This design was run with a modified .lib file in place of the original IHP SG13G2 PDK's. Gate delays, capacitances and power were changed (see the excerpt below), so these are not the results of the original IHP SG13G2. The PDK's .lef, .gds and wire RC files are unchanged.

$ cat config.mk
export PLATFORM = ihp-sg13g2
export DESIGN_NAME = alpha_gc_extract
export DESIGN_NICKNAME = d
export VERILOG_FILES = /design/src/rtl/alpha_gc_extract.sv
export SDC_FILE = /design/constraint.sdc
export NUM_CORES = 2
export LEC_CHECK = 0
export BUFFER_PORTS_ARGS = -buffer_cell sg13g2_buf_2
export CAP_MARGIN = 5
export CORE_MARGIN = 20
export CORE_UTILIZATION = 52
export CTS_CLUSTER_SIZE = 5
export DETAILED_ROUTE_END_ITERATION = 16
export LIB_FILES = /design/modified/sg13g2_stdcell_typ_1p20V_25C.lib
export PLACE_DENSITY = 0.83
export SLEW_MARGIN = 30
export SYNTH_ARGS = -nofsm -noshare
export SYNTH_HDL_FRONTEND = slang
export SYNTH_SLANG_ARGS = --single-unit
$ cat constraint.sdc
create_clock -name clk200_i -period 15.3 [get_ports clk200_i]
set_input_delay 0.765 -clock clk200_i [delete_from_list [all_inputs] [get_ports clk200_i]]
set_output_delay 0.765 -clock clk200_i [all_outputs]
set_load 0.02 [all_outputs]
$ cat src/rtl/alpha_gc_extract.sv
`default_nettype none
// ============================================================================
// Module   : alpha_gc_extract
// Brief    : Seeks DDR read-back words by detection gate count, extracts the
//            per-gate symbol and packs symbols into OUT_W-bit alpha words.
// Revision : 1.0 - initial parametrised release
// ============================================================================
module alpha_gc_extract #(
    parameter int SYM_W  = 2,
    parameter int WORD_W = 256,
    parameter int OUT_W  = 128,
    parameter int GC_W   = 48
) (
    input  logic              clk200_i,
    input  logic              alpha_rst,
    input  logic              start_i,
    input  logic              stop_i,
    input  logic              flush_i,
    input  logic [GC_W-1:0]   gc_base_i,
    input  logic [WORD_W-1:0] s_axis_word_tdata,
    input  logic              s_axis_word_tvalid,
    output logic              s_axis_word_tready,
    input  logic [GC_W-1:0]   s_axis_gc_tdata,
    input  logic              s_axis_gc_tvalid,
    output logic              s_axis_gc_tready,
    output logic [OUT_W-1:0]  m_axis_alpha_tdata,
    output logic              m_axis_alpha_tvalid,
    input  logic              m_axis_alpha_tready,
    output logic              m_axis_alpha_tlast,
    output logic [31:0]       gc_count,
    output logic [31:0]       word_count,
    output logic              err_order
);

    localparam int SPW    = WORD_W / SYM_W;
    localparam int SPO    = OUT_W / SYM_W;
    localparam int SPW_LG = $clog2(SPW);
    localparam int SYM_LG = $clog2(SYM_W);
    localparam int CNT_W  = $clog2(SPO) + 1;
    localparam int RIDX_W = $clog2(WORD_W);
    localparam int WIDX_W = $clog2(OUT_W);

    typedef enum logic [2:0] {
        S_IDLE    = 3'd0,
        S_WAIT_GC = 3'd1,
        S_SEEK    = 3'd2,
        S_EXTRACT = 3'd3,
        S_OUT     = 3'd4
    } state_t;

    state_t             r_state;
    logic [GC_W-1:0]    r_base;
    logic [GC_W-1:0]    r_cur_idx;
    logic [GC_W-1:0]    r_tgt;
    logic [SPW_LG-1:0]  r_off;
    logic               r_word_valid;
    logic [WORD_W-1:0]  r_word;
    logic [OUT_W-1:0]   r_pack;
    logic [CNT_W-1:0]   r_pack_cnt;
    logic               r_tvalid;
    logic               r_tlast;
    logic               r_stop_pend;
    logic               r_err;
    logic [31:0]        r_gc_cnt;
    logic [31:0]        r_word_cnt;

    logic               w_pack_nz;
    logic               w_seek_hit;
    logic [GC_W-1:0]    w_rel;
    logic [GC_W-1:0]    w_tgt;
    logic [SPW_LG-1:0]  w_off;
    logic               w_drop;
    logic [RIDX_W-1:0]  w_rd_idx;
    logic [WIDX_W-1:0]  w_wr_idx;
    logic [SYM_W-1:0]   w_sym;

    assign w_pack_nz  = (r_pack_cnt != '0);
    assign w_seek_hit = r_word_valid && (r_cur_idx == r_tgt);

    // Readies are withheld whenever the cycle is claimed by stop or flush so
    // that upstream never sees a handshake the block does not act on.
    assign s_axis_gc_tready   = (r_state == S_WAIT_GC) && !stop_i && !(flush_i && w_pack_nz);
    assign s_axis_word_tready = (r_state == S_SEEK) && !w_seek_hit && !stop_i;

    assign w_rel  = s_axis_gc_tdata - r_base;
    assign w_tgt  = w_rel >> SPW_LG;
    assign w_off  = w_rel[SPW_LG-1:0];
    assign w_drop = (s_axis_gc_tdata < r_base) || (r_word_valid && (w_tgt < r_cur_idx));

    assign w_rd_idx = RIDX_W'(r_off) << SYM_LG;
    assign w_wr_idx = WIDX_W'(r_pack_cnt) << SYM_LG;
    assign w_sym    = r_word[w_rd_idx +: SYM_W];

    assign m_axis_alpha_tdata  = r_pack;
    assign m_axis_alpha_tvalid = r_tvalid;
    assign m_axis_alpha_tlast  = r_tlast;
    assign gc_count            = r_gc_cnt;
    assign word_count          = r_word_cnt;
    assign err_order           = r_err;

    always_ff @(posedge clk200_i or posedge alpha_rst) begin
        if (alpha_rst) begin
            r_state      <= S_IDLE;
            r_base       <= '0;
            r_cur_idx    <= '0;
            r_tgt        <= '0;
            r_off        <= '0;
            r_word_valid <= 1'b0;
            r_word       <= '0;
            r_pack       <= '0;
            r_pack_cnt   <= '0;
            r_tvalid     <= 1'b0;
            r_tlast      <= 1'b0;
            r_stop_pend  <= 1'b0;
            r_err        <= 1'b0;
            r_gc_cnt     <= '0;
            r_word_cnt   <= '0;
        end else begin
            case (r_state)
                S_IDLE: begin
                    if (start_i) begin
                        r_base       <= gc_base_i;
                        r_word_valid <= 1'b0;
                        r_cur_idx    <= '0;
                        r_pack       <= '0;
                        r_pack_cnt   <= '0;
                        r_gc_cnt     <= '0;
                        r_word_cnt   <= '0;
                        r_err        <= 1'b0;
                        r_stop_pend  <= 1'b0;
                        r_tlast      <= 1'b0;
                        r_state      <= S_WAIT_GC;
                    end
                end
                S_WAIT_GC: begin
                    if (stop_i) begin
                        r_pack     <= '0;
                        r_pack_cnt <= '0;
                        r_state    <= S_IDLE;
                    end else if (flush_i && w_pack_nz) begin
                        r_tvalid <= 1'b1;
                        r_tlast  <= 1'b1;
                        r_state  <= S_OUT;
                    end else if (s_axis_gc_tvalid) begin
                        if (w_drop) begin
                            r_err <= 1'b1;
                        end else begin
                            r_gc_cnt <= r_gc_cnt + 32'd1;
                            r_tgt    <= w_tgt;
                            r_off    <= w_off;
                            r_state  <= S_SEEK;
                        end
                    end
                end
                S_SEEK: begin
                    if (stop_i) begin
                        r_pack     <= '0;
                        r_pack_cnt <= '0;
                        r_state    <= S_IDLE;
                    end else if (w_seek_hit) begin
                        r_state <= S_EXTRACT;
                    end else if (s_axis_word_tvalid) begin
                        // The first word after start is index 0; later ones advance.
                        r_word       <= s_axis_word_tdata;
                        r_word_cnt   <= r_word_cnt + 32'd1;
                        r_cur_idx    <= r_word_valid ? (r_cur_idx + 1'b1) : '0;
                        r_word_valid <= 1'b1;
                    end
                end
                S_EXTRACT: begin
                    if (stop_i) begin
                        r_pack     <= '0;
                        r_pack_cnt <= '0;
                        r_state    <= S_IDLE;
                    end else begin
                        r_pack[w_wr_idx +: SYM_W] <= w_sym;
                        r_pack_cnt                <= r_pack_cnt + 1'b1;
                        if (r_pack_cnt == CNT_W'(SPO - 1)) begin
                            r_tvalid <= 1'b1;
                            r_tlast  <= 1'b0;
                            r_state  <= S_OUT;
                        end else begin
                            r_state <= S_WAIT_GC;
                        end
                    end
                end
                S_OUT: begin
                    if (stop_i) begin
                        r_stop_pend <= 1'b1;
                    end
                    if (m_axis_alpha_tready) begin
                        r_tvalid    <= 1'b0;
                        r_tlast     <= 1'b0;
                        r_pack      <= '0;
                        r_pack_cnt  <= '0;
                        r_stop_pend <= 1'b0;
                        r_state     <= (r_stop_pend || stop_i) ? S_IDLE : S_WAIT_GC;
                    end
                end
                default: r_state <= S_IDLE;
            endcase
        end
    end

endmodule
`default_nettype wire

$ cat ihp-sg13g2_excerpts/config.mk
# Some lines of ihp-sg13g2/config.mk
# A value set with ?= is a default, which the design's own settings replace.
export DONT_USE_CELLS += \
sg13g2_lgcp_1 \
sg13g2_sighold \
sg13g2_slgcp_1 \
sg13g2_dfrbp_2
export IO_PLACER_V ?= Metal2
export IO_PLACER_H ?= Metal3
export MIN_ROUTING_LAYER    ?= Metal2
export MAX_ROUTING_LAYER    ?= Metal5
$ cat ihp-sg13g2_excerpts/tech.lef
# Some lines of ihp-sg13g2/lef/sg13g2_tech.lef
LAYER Metal2
  TYPE ROUTING ;
  DIRECTION VERTICAL ;
  PITCH 0.48 ;
  WIDTH 0.20 ;
END Metal2
LAYER Metal3
  TYPE ROUTING ;
  DIRECTION HORIZONTAL ;
  PITCH 0.42 ;
  WIDTH 0.20 ;
END Metal3
LAYER Metal4
  TYPE ROUTING ;
  DIRECTION VERTICAL ;
  PITCH 0.48 ;
  WIDTH 0.20 ;
END Metal4
LAYER Metal5
  TYPE ROUTING ;
  DIRECTION HORIZONTAL ;
  PITCH 0.42 ;
  WIDTH 0.20 ;
END Metal5
# Some lines of ihp-sg13g2/lef/sg13g2_stdcell.lef
SITE CoreSite
  CLASS CORE ;
  SIZE 0.48 BY 3.78 ;
END CoreSite
$ cat ihp-sg13g2_excerpts/setRC.tcl
# Some lines of ihp-sg13g2/setRC.tcl
# Resistance in kohm and capacitance in pF, per um of wire. Final timing uses extracted values instead.
set_layer_rc -layer Metal2 -resistance 2.53519E-03 -capacitance 1.69121E-04
set_layer_rc -layer Metal3 -resistance 1.54329E-03 -capacitance 1.82832E-04
set_layer_rc -layer Metal4 -resistance 6.31424E-04 -capacitance 1.66454E-04
set_layer_rc -layer Metal5 -resistance 6.84051E-04 -capacitance 8.57431E-05
set_wire_rc -signal -resistance 2.07259E-03 -capacitance 1.73072E-04
set_wire_rc -clock -resistance 2.48603E-03 -capacitance 1.44812E-04
$ cat ihp-sg13g2_excerpts/modified/cells.lib
/* modified .lib (not the original values) */
/* An excerpt, not the whole library; the values are the modified ones that the flow read. Cells:
   for some kinds of gate, the type with the most instances after synthesis. Some cells of the worst
   setup path after synthesis are included. Delay tables are given for some arcs of that path, cut
   to the rows and columns near its slews and loads. Where several tables fit an arc's edges, the
   slowest sets its delay; tables that set no delay on this path are left out. The other tables are
   samples, cut to their first index points. Other cells, attributes and tables are omitted. */
/* /design/modified/sg13g2_stdcell_typ_1p20V_25C.lib (modified) */
library (sg13g2_stdcell_typ_1p20V_25C) {
  delay_model : table_lookup;
  capacitive_load_unit (1,pf);
  leakage_power_unit : "1pW";
  time_unit : "1ns";
  voltage_unit : "1V";
  input_threshold_pct_fall : 50;
  input_threshold_pct_rise : 50;
  nom_voltage : 1.2;
  output_threshold_pct_fall : 50;
  output_threshold_pct_rise : 50;
  slew_lower_threshold_pct_fall : 20;
  slew_lower_threshold_pct_rise : 20;
  slew_upper_threshold_pct_fall : 80;
  slew_upper_threshold_pct_rise : 80;
  power_lut_template (POWER_7x7ds1) {
    variable_1 : input_transition_time;
    variable_2 : total_output_net_capacitance;
  }
  lu_table_template (TIMING_DELAY_7x7ds1) {
    variable_1 : input_net_transition;
    variable_2 : total_output_net_capacitance;
  }
  power_lut_template (passive_POWER_7x1ds1) {
    variable_1 : input_transition_time;
  }
  cell (sg13g2_a21oi_1) {
    area : 9.072;
    cell_leakage_power : 168.281;
    pin (Y) {
      direction : "output";
      function : "!((A1*A2)+B1)";
    }
    pin (A1) {
      direction : "input";
      capacitance : 0.00213988;
    }
    pin (A2) {
      direction : "input";
      capacitance : 0.00216514;
    }
    pin (B1) {
      direction : "input";
      capacitance : 0.00204359;
    }
  }
  cell (sg13g2_a221oi_1) {
    area : 14.5152;
    pin (Y) {
      direction : "output";
      function : "!((A1*A2)+(B1*B2)+C1)";
      timing () {
        related_pin : "B1";
        timing_sense : negative_unate;
        timing_type : combinational;
        when : "(A1 * !A2 * B2 * !C1)";
        cell_fall (TIMING_DELAY_7x7ds1) {
          index_1 ("0.0186, 0.0966");
          index_2 ("0.001, 0.0234");
          values ( \
            "0.0411288, 0.126489", \
            "0.0695117, 0.16458" \
          );
        }
      }
    }
    pin (A1) {
      direction : "input";
      capacitance : 0.00210625;
    }
    pin (A2) {
      direction : "input";
      capacitance : 0.00213175;
    }
    pin (B1) {
      direction : "input";
      capacitance : 0.00207642;
    }
    pin (B2) {
      direction : "input";
      capacitance : 0.00214462;
    }
    pin (C1) {
      direction : "input";
      capacitance : 0.00202769;
    }
  }
  cell (sg13g2_and2_1) {
    area : 9.072;
    cell_leakage_power : 231.185;
    pin (X) {
      direction : "output";
      function : "(A*B)";
    }
    pin (A) {
      direction : "input";
      capacitance : 0.00213575;
    }
    pin (B) {
      direction : "input";
      capacitance : 0.00213034;
    }
  }
  cell (sg13g2_and3_1) {
    area : 12.7008;
    pin (X) {
      direction : "output";
      function : "(A*B*C)";
      timing () {
        related_pin : "B";
        timing_sense : positive_unate;
        timing_type : combinational;
        cell_rise (TIMING_DELAY_7x7ds1) {
          index_1 ("0.0186, 0.0966, 0.174");
          index_2 ("0.001, 0.0234");
          values ( \
            "0.0901854, 0.158861", \
            "0.118101, 0.187432", \
            "0.138826, 0.209672" \
          );
        }
      }
    }
    pin (A) {
      direction : "input";
      capacitance : 0.00213;
    }
    pin (B) {
      direction : "input";
      capacitance : 0.0021121;
    }
    pin (C) {
      direction : "input";
      capacitance : 0.00211888;
    }
  }
  cell (sg13g2_buf_1) {
    area : 7.2576;
    cell_leakage_power : 126.865;
    pin (X) {
      direction : "output";
      function : "A";
    }
    pin (A) {
      direction : "input";
      capacitance : 0.00221812;
    }
  }
  cell (sg13g2_buf_8) {
    area : 23.5872;
    pin (X) {
      direction : "output";
      function : "A";
      timing () {
        related_pin : "A";
        timing_sense : positive_unate;
        timing_type : combinational;
        cell_rise (TIMING_DELAY_7x7ds1) {
          index_1 ("0.0186, 0.0966");
          index_2 ("0.001, 0.1872");
          values ( \
            "0.0821295, 0.189205", \
            "0.137707, 0.246512" \
          );
        }
      }
    }
    pin (A) {
      direction : "input";
      capacitance : 0.00839446;
    }
  }
  cell (sg13g2_dfrbpq_1) {
    area : 48.9888;
    cell_leakage_power : 745.353;
    pin (Q) {
      direction : "output";
      function : "IQ";
      timing () {
        related_pin : "CLK";
        timing_sense : non_unate;
        timing_type : rising_edge;
        cell_rise (TIMING_DELAY_7x7ds1) {
          index_1 ("0.0186, 0.0966");
          index_2 ("0.001, 0.0234");
          values ( \
            "0.24541, 0.347843", \
            "0.304396, 0.407732" \
          );
        }
      }
    }
    pin (CLK) {
      direction : "input";
      capacitance : 0.00204956;
      internal_power () {
        rise_power (passive_POWER_7x1ds1) {
          index_1 ("0.0186, 0.0966");
          values ( \
            "0.00751182, 0.00724914" \
          );
        }
      }
    }
    pin (D) {
      direction : "input";
      capacitance : 0.00105052;
    }
    pin (RESET_B) {
      direction : "input";
      capacitance : 0.00376413;
    }
    ff (IQ,IQN) {
      clear : "RESET_B'";
      clocked_on : "CLK";
      next_state : "D";
    }
  }
  cell (sg13g2_inv_1) {
    area : 5.4432;
    cell_leakage_power : 73.7137;
    pin (Y) {
      direction : "output";
      function : "!(A)";
      timing () {
        related_pin : "A";
        timing_sense : negative_unate;
        timing_type : combinational;
        cell_rise (TIMING_DELAY_7x7ds1) {
          index_1 ("0.0186, 0.0966");
          index_2 ("0.001, 0.0234");
          values ( \
            "0.0351656, 0.145174", \
            "0.0681151, 0.217818" \
          );
        }
      }
    }
    pin (A) {
      direction : "input";
      capacitance : 0.00266673;
    }
  }
  cell (sg13g2_mux2_1) {
    area : 18.144;
    cell_leakage_power : 315.314;
    pin (X) {
      direction : "output";
      function : "(!S*A0)+(S*A1)";
      timing () {
        related_pin : "A0";
        timing_sense : positive_unate;
        timing_type : combinational;
        cell_rise (TIMING_DELAY_7x7ds1) {
          index_1 ("0.0186, 0.0966, 0.174");
          index_2 ("0.001, 0.0234, 0.039");
          values ( \
            "0.12753, 0.241528, 0.313183", \
            "0.184858, 0.299392, 0.371203", \
            "0.223868, 0.339844, 0.411886" \
          );
        }
      }
      internal_power () {
        related_pin : "S";
        rise_power (POWER_7x7ds1) {
          index_1 ("0.0186, 0.0966");
          index_2 ("0.001, 0.0234");
          values ( \
            "0.00943984, 0.00983566", \
            "0.00934485, 0.0097206" \
          );
        }
      }
    }
    pin (A0) {
      direction : "input";
      capacitance : 0.00233566;
    }
    pin (A1) {
      direction : "input";
      capacitance : 0.00242307;
    }
    pin (S) {
      direction : "input";
      capacitance : 0.00424226;
    }
  }
  cell (sg13g2_nand2_1) {
    area : 7.2576;
    cell_leakage_power : 119.431;
    pin (Y) {
      direction : "output";
      function : "!(A*B)";
    }
    pin (A) {
      direction : "input";
      capacitance : 0.00259734;
    }
    pin (B) {
      direction : "input";
      capacitance : 0.00268031;
    }
  }
  cell (sg13g2_nand4_1) {
    area : 10.8864;
    pin (Y) {
      direction : "output";
      function : "!(A*B*C*D)";
      timing () {
        related_pin : "A";
        timing_sense : negative_unate;
        timing_type : combinational;
        cell_fall (TIMING_DELAY_7x7ds1) {
          index_1 ("0.0186, 0.0966, 0.174");
          index_2 ("0.001, 0.0234, 0.039");
          values ( \
            "0.0902847, 0.373212, 0.56677", \
            "0.131588, 0.425812, 0.620095", \
            "0.160691, 0.478337, 0.673843" \
          );
        }
      }
    }
    pin (A) {
      direction : "input";
      capacitance : 0.00258393;
    }
    pin (B) {
      direction : "input";
      capacitance : 0.00270931;
    }
    pin (C) {
      direction : "input";
      capacitance : 0.00272616;
    }
    pin (D) {
      direction : "input";
      capacitance : 0.00269941;
    }
  }
  cell (sg13g2_nor2_1) {
    area : 7.2576;
    cell_leakage_power : 168.335;
    pin (Y) {
      direction : "output";
      function : "!(A+B)";
    }
    pin (A) {
      direction : "input";
      capacitance : 0.00228051;
    }
    pin (B) {
      direction : "input";
      capacitance : 0.00218929;
    }
  }
  cell (sg13g2_nor4_1) {
    area : 10.8864;
    pin (Y) {
      direction : "output";
      function : "!(A+B+C+D)";
      timing () {
        related_pin : "A";
        timing_sense : negative_unate;
        timing_type : combinational;
        cell_rise (TIMING_DELAY_7x7ds1) {
          index_1 ("0.0186, 0.0966");
          index_2 ("0.001, 0.0234");
          values ( \
            "0.1066, 0.351994", \
            "0.129868, 0.375979" \
          );
        }
      }
    }
    pin (A) {
      direction : "input";
      capacitance : 0.00224006;
    }
    pin (B) {
      direction : "input";
      capacitance : 0.00225225;
    }
    pin (C) {
      direction : "input";
      capacitance : 0.00222925;
    }
    pin (D) {
      direction : "input";
      capacitance : 0.00212444;
    }
  }
  cell (sg13g2_o21ai_1) {
    area : 9.072;
    cell_leakage_power : 150.702;
    pin (Y) {
      direction : "output";
      function : "!((A1+A2)*B1)";
      timing () {
        related_pin : "A2";
        timing_sense : negative_unate;
        timing_type : combinational;
        cell_rise (TIMING_DELAY_7x7ds1) {
          index_1 ("0.0186, 0.0966");
          index_2 ("0.001, 0.0234");
          values ( \
            "0.0859712, 0.318055", \
            "0.129209, 0.370428" \
          );
        }
      }
      internal_power () {
        related_pin : "B1";
        rise_power (POWER_7x7ds1) {
          index_1 ("0.0186, 0.0966");
          index_2 ("0.001, 0.0234, 0.039");
          values ( \
            "0.00126008, 0.0016422, 0.00163653", \
            "0.00114597, 0.00146658, 0.00149558" \
          );
        }
      }
    }
    pin (A1) {
      direction : "input";
      capacitance : 0.00249495;
    }
    pin (A2) {
      direction : "input";
      capacitance : 0.00247204;
    }
    pin (B1) {
      direction : "input";
      capacitance : 0.00237513;
    }
  }
  cell (sg13g2_or2_1) {
    area : 9.072;
    cell_leakage_power : 256.216;
    pin (X) {
      direction : "output";
      function : "(A+B)";
      timing () {
        related_pin : "B";
        timing_sense : positive_unate;
        timing_type : combinational;
        cell_rise (TIMING_DELAY_7x7ds1) {
          index_1 ("0.0186, 0.0966, 0.174");
          index_2 ("0.001, 0.0234");
          values ( \
            "0.0631507, 0.142557", \
            "0.104501, 0.184751", \
            "0.13043, 0.211699" \
          );
        }
      }
    }
    pin (A) {
      direction : "input";
      capacitance : 0.00241938;
    }
    pin (B) {
      direction : "input";
      capacitance : 0.00225118;
    }
  }
  cell (sg13g2_xor2_1) {
    area : 14.5152;
    cell_leakage_power : 417.686;
    pin (X) {
      direction : "output";
      function : "(A^B)";
      timing () {
        related_pin : "A";
        timing_sense : non_unate;
        timing_type : combinational;
        cell_rise (TIMING_DELAY_7x7ds1) {
          index_1 ("0.0186, 0.0966, 0.174");
          index_2 ("0.001, 0.0234");
          values ( \
            "0.0645988, 0.209734", \
            "0.0960736, 0.246144", \
            "0.115335, 0.276793" \
          );
        }
      }
    }
    pin (A) {
      direction : "input";
      capacitance : 0.00419405;
    }
    pin (B) {
      direction : "input";
      capacitance : 0.003749;
    }
  }
}
# results with the modified .lib
## Cells and area after synthesis, for the excerpt's cell types

Instances and area:

| library cell | number | area (µm²) |
|---|---|---|
| dfrbpq_1 | 607 | 29,736.2 |
| o21ai_1 | 466 | 4,227.6 |
| mux2_1 | 349 | 6,332.3 |
| buf_1 | 329 | 2,387.8 |
| nand2_1 | 271 | 1,966.8 |
| nor2_1 | 176 | 1,277.3 |
| inv_1 | 141 | 767.5 |
| a21oi_1 | 123 | 1,115.9 |
| xor2_1 | 83 | 1,204.8 |
| and2_1 | 77 | 698.5 |
| or2_1 | 47 | 426.4 |
| a221oi_1 | 45 | 653.2 |
| nand4_1 | 41 | 446.3 |
| nor4_1 | 37 | 402.8 |
| and3_1 | 22 | 279.4 |
| buf_8 | 4 | 94.3 |
| types not in the excerpt (19) | 650 | 9,145.0 |
| total | 3,468 | 61,162.0 |

## Slew, load and delay along the worst setup path after synthesis

OpenSTA, ideal clock, no wires.

| start of the path | value |
|---|---|
| path kind | input to register |
| input arrival | 0.7650 ns |

Arc by arc:

| library cell | timing arc | edges | input transition (ns) | fanout | load capacitance (pF) | cell delay (ns) | output arrival (ns) |
|---|---|---|---|---|---|---|---|
| nand2b_1 | A_N -> Y | rise -> rise | 0.0000 | 1 | 0.0085 | 0.1045 | 0.8695 |
| buf_8 | A -> X | rise -> rise | 0.0910 | 6 | 0.0133 | 0.1409 | 1.0103 |
| a221oi_1 | B1 -> Y | rise -> fall | 0.0349 | 1 | 0.0035 | 0.0567 | 1.0670 |
| buf_4 | A -> X | fall -> fall | 0.0668 | 6 | 0.0141 | 0.1393 | 1.2063 |
| o21ai_1 | A2 -> Y | fall -> rise | 0.0405 | 3 | 0.0071 | 0.1623 | 1.3686 |
| nand4_1 | D -> Y | rise -> fall | 0.1603 | 1 | 0.0025 | 0.2149 | 1.5835 |
| buf_2 | A -> X | fall -> fall | 0.1314 | 4 | 0.0088 | 0.1748 | 1.7583 |
| o21ai_1 | B1 -> Y | fall -> rise | 0.0456 | 2 | 0.0066 | 0.0814 | 1.8397 |
| nand4_1 | C -> Y | rise -> fall | 0.1516 | 1 | 0.0035 | 0.2186 | 2.0583 |
| buf_4 | A -> X | fall -> fall | 0.1370 | 10 | 0.0252 | 0.1912 | 2.2495 |
| nand4_1 | B -> Y | fall -> rise | 0.0559 | 1 | 0.0022 | 0.0767 | 2.3262 |
| and3_1 | B -> X | rise -> rise | 0.0586 | 1 | 0.0026 | 0.1095 | 2.4357 |
| (+3 left out) | - | - | - | - | - | - | - |
| nand4_1 | A -> Y | rise -> fall | 0.1333 | 1 | 0.0018 | 0.1566 | 3.1214 |
| a21o_1 | B1 -> X | fall -> fall | 0.1219 | 1 | 0.0023 | 0.1206 | 3.2419 |
| nor4_1 | A -> Y | fall -> rise | 0.0246 | 1 | 0.0026 | 0.1255 | 3.3674 |
| o21ai_1 | A1 -> Y | rise -> fall | 0.0995 | 1 | 0.0022 | 0.1166 | 3.4841 |
| buf_1 | A -> X | fall -> fall | 0.0615 | 3 | 0.0085 | 0.1314 | 3.6155 |
| a21oi_2 | A2 -> Y | fall -> rise | 0.0548 | 1 | 0.0085 | 0.0777 | 3.6932 |
| buf_8 | A -> X | rise -> rise | 0.0766 | 8 | 0.0288 | 0.1397 | 3.8329 |
| or2_1 | B -> X | rise -> rise | 0.0446 | 1 | 0.0038 | 0.0868 | 3.9197 |
| buf_4 | A -> X | rise -> rise | 0.0340 | 2 | 0.0208 | 0.1401 | 4.0598 |
| buf_16 | A -> X | rise -> rise | 0.0566 | 10 | 0.0320 | 0.1183 | 4.1781 |
| buf_8 | A -> X | rise -> rise | 0.0348 | 10 | 0.0261 | 0.1082 | 4.2863 |
| o21ai_1 | A2 -> Y | rise -> fall | 0.0400 | 1 | 0.0011 | 0.0675 | 4.3538 |

| end of the path | value |
|---|---|
| arrival time | 4.3538 ns |
| required time | 15.0937 ns |
| path slack | 10.7398 ns |

# results with the modified .lib
==> results.md <==
* Status: finished with violations
* Failing checks: max-fanout violations
* Total track usage at 12.7%
* Die Span X at 383 µm
* CP startpoint kind: flip-flop
* Largest net degree at the start of global routing at 17
* Avg WL per Cell at 36.3 µm
* Top cells by count, synth: dfrbpq_1, o21ai_1, mux2_1
* First-pass GRT wire length at 218,000 µm
* Ports at 557
* Final setup TNS at 0 ns
* Vias in the first global route at 28.0k
* Initial Utilization at 52.5%
* Clk root buf: buf_16
* Cell Rows at 90
* Fill cells at 5,239
* Fmax at 152 MHz
* Cell area after synthesis at 61,200 µm²
* # Taps at 0
* HPWL after detailed placement at 112,000 µm
* Sequential area share after synthesis at between 40 and 50%
* Fin. max-slew vios at 0
* Worst-Margin Slew at ~0.68 ns
* Max-fanout violation count at 1
* Dominant cell type by area after synthesis: dfrbpq_1
* Area of the core at 117,000 µm²
* Antenna violations before repair at 0
* RSZ-0062 raised after global routing: no
* Crit. Startpoint: r_base[0]
* Yosys top cell area share at 48.6%
* Worst R2R Path Depth at 24
* Final Skew at 0.0580 ns
* Ys Warns at 1
* Share of layout cells above drive strength 1 at 18.1%
* R2r startpoint: r_base[0]
* Hold Path Cell Cnt at 3
* Mapped Cells at 3,468
* Final setup vio count at 0
* CP Capture Type: flip-flop
* Post-route cell area at 73,000 µm²
* Critical path peak fanout at 8
* Max-Slew Margin vs Limit at 72.9%
* PortBufs at around 560
* Skew-Pair Late Insertion Delay at 0.65 ns
* DRT antenna net count at 0
* Vias at 28.2k
* Final nets at 4,429
* Max Cap Viol at 0
* Reg2Reg Setup Slack at 8.74 ns
* Clock buffer count from CTS at 171
* Synth Register Bits at 607
* # clock sinks at 607
* Grt total ovfl at 0
* Cts repair resizes at 0
* Post-CTS setup buffers at 0
* Tmin final at 6.56 ns
* Area grow syn2layout at 19.4%
* Setup crit end: gc_count[23]
* Placed cell area at 65,000 µm²
* Final Wtd Congestion at 0.644
* Die area at approximately 150,000 µm²
* Post-CTS Hold Buffers at 0
* R2R Path End: gc_count[23]
* Final hold vios at 0
* Critical path class: flip-flop to flip-flop
* Max clock buf depth at 4
* Prevailing post-synth register cell: dfrbpq_1
* Initial drt markers at roughly 2.1k
* Ant. Diodes at 0
* Worst-path clk slew at 0.03 ns
* Post-Syn Nets at 3,828
* Leakage at 5490 nW
* Count leader, synth: dfrbpq_1
* CTS tree: done
* Register Area at 29,700 µm²
* Residual DRC count at 0
* Die height at 383 µm
* Worst endpoint required time at ~16 ns
* Drt pass-1 iters at 5
* Multi-input gate area at between 20,000 and 30,000 µm²
* Mapped Avg Cell Area at 17.6 µm²
* Synth unique cells at 35
* CP arrival at 6.97 ns
* VDD IR max at 1670 µV
* Power per cell area at 76.8 nW/µm²
* Fin crit share at 42.9%
* Post-Route WL at approximately 150,000 µm
* Vias per cell at 6.93
* H-tree depth at 5
* Ranking of synthesized cells by area: dfrbpq_1, mux2_1, o21ai_1
* Worst min path class: input port to flip-flop
[critical path, stage by stage (launching register included)]
cell      delay, ns
dfrbpq_1       0.33
nand2b_1       0.20
a221oi_1       0.16
o21ai_1        0.45
a21oi_1        0.31
o21ai_1        0.38
nand4_1        0.63
buf_1          0.34
nand4_1        0.12
and3_1         0.16
mux2_1         0.31
nor4_1         0.18
nand4_1        0.23
a21o_1         0.15
nor4_1         0.25
o21ai_1        0.26
a21oi_2        0.15
buf_1          0.25
buf_1          0.29
buf_1          0.23
buf_1          0.23
buf_1          0.22
buf_1          0.28
o21ai_1        0.13
o21ai_1        0.09
[final cells by class]
cell class,instances,area share (%)
clock buffer,177,11.0
sequential,607,40.7
inverter,141,1.05
timing repair buffer,832,9.65
multi-input combinational,2316,37.6
clock inverter,1,0.00994
[registers in the layout, indices dropped and copies added, names as in the netlist]
signal	flops
r_word	256
m_axis_alpha_tdata	128
r_base	48
r_cur_idx	48
r_tgt	41
gc_count	32
word_count	32
r_off	7
r_pack_cnt	7
r_state	3
err_order	1
m_axis_alpha_tlast	1
m_axis_alpha_tvalid	1
r_stop_pend	1
r_word_valid	1
[worst min path at each step]
stage	slack [ns]	startpoint	end
2_1_floorplan	0.40	r_cur_idx[47]	r_cur_idx[47]
3_3_place_gp	0.42	r_cur_idx[47]	r_cur_idx[47]
3_5_place_dp	0.43	r_cur_idx[47]	r_cur_idx[47]
4_1_cts	0.33	gc_base_i[37]	r_base[37]
5_1_grt	0.17	s_axis_word_tdata[162]	r_word[162]
6_report	0.40	gc_base_i[37]	r_base[37]
[cell families after synthesis]
family / count (synthesis) / synth area share [%]
and+or+nand+nor: 1035 / 14.8
muxes: 431 / 15.5
DFF: 607 / 48.6
buffers and inverters: 545 / 6.51
AOI/OAI and AO/OA: 696 / 11.0
xor gates and xnor gates: 154 / 3.65
[layout by cell type (no fill, tap or decap), drive strengths merged, types with 41 or more instances in the layout]
master,synthesis,layout
a221oi,45,45
xor2,83,83
o21ai,466,466
mux4,82,82
mux2,349,349
nor3,66,66
nor2b,68,68
inv,141,142
dfrbpq,607,607
and2,77,77
nand2,272,272
nand3,80,80
nand2b,99,99
nand4,41,41
nor2,176,176
or2,47,47
xnor2,71,71
buf,404,1009
a21oi,125,125
[where the power goes]
part,switching [mW],total (mW),internal (mW)
sequential,0.183,2.01,1.83
combinational,0.742,1.48,0.739
clock,0.593,2.12,1.52
total,1.52,5.61,4.09
[per-stage QoR]
stage,hold slack (ns),std cells,total power [mW],utilization [%],setup WS (ns)
after detailed placement,0.426,3896,3.45,55.7,8.37
after global placement,0.416,3896,3.40,55.7,8.56
after global routing,0.173,4074,5.84,62.6,8.22
after floorplan,0.399,3468,3.16,-,0.162
final,0.401,4074,5.61,62.6,8.74
after CTS,0.328,4074,5.59,62.6,8.82
[routing by layer]
metal | up-vias | wire [µm] | global-route usage [%]
Metal1 | 13700 | - | -
Metal4 | 26 | 7150 | 0.433
Metal5 | - | 129 | 0
Metal3 | 1168 | 68500 | 21.1
Metal2 | 13300 | 71900 | 30.0
(Power assumes the default switching activity.)
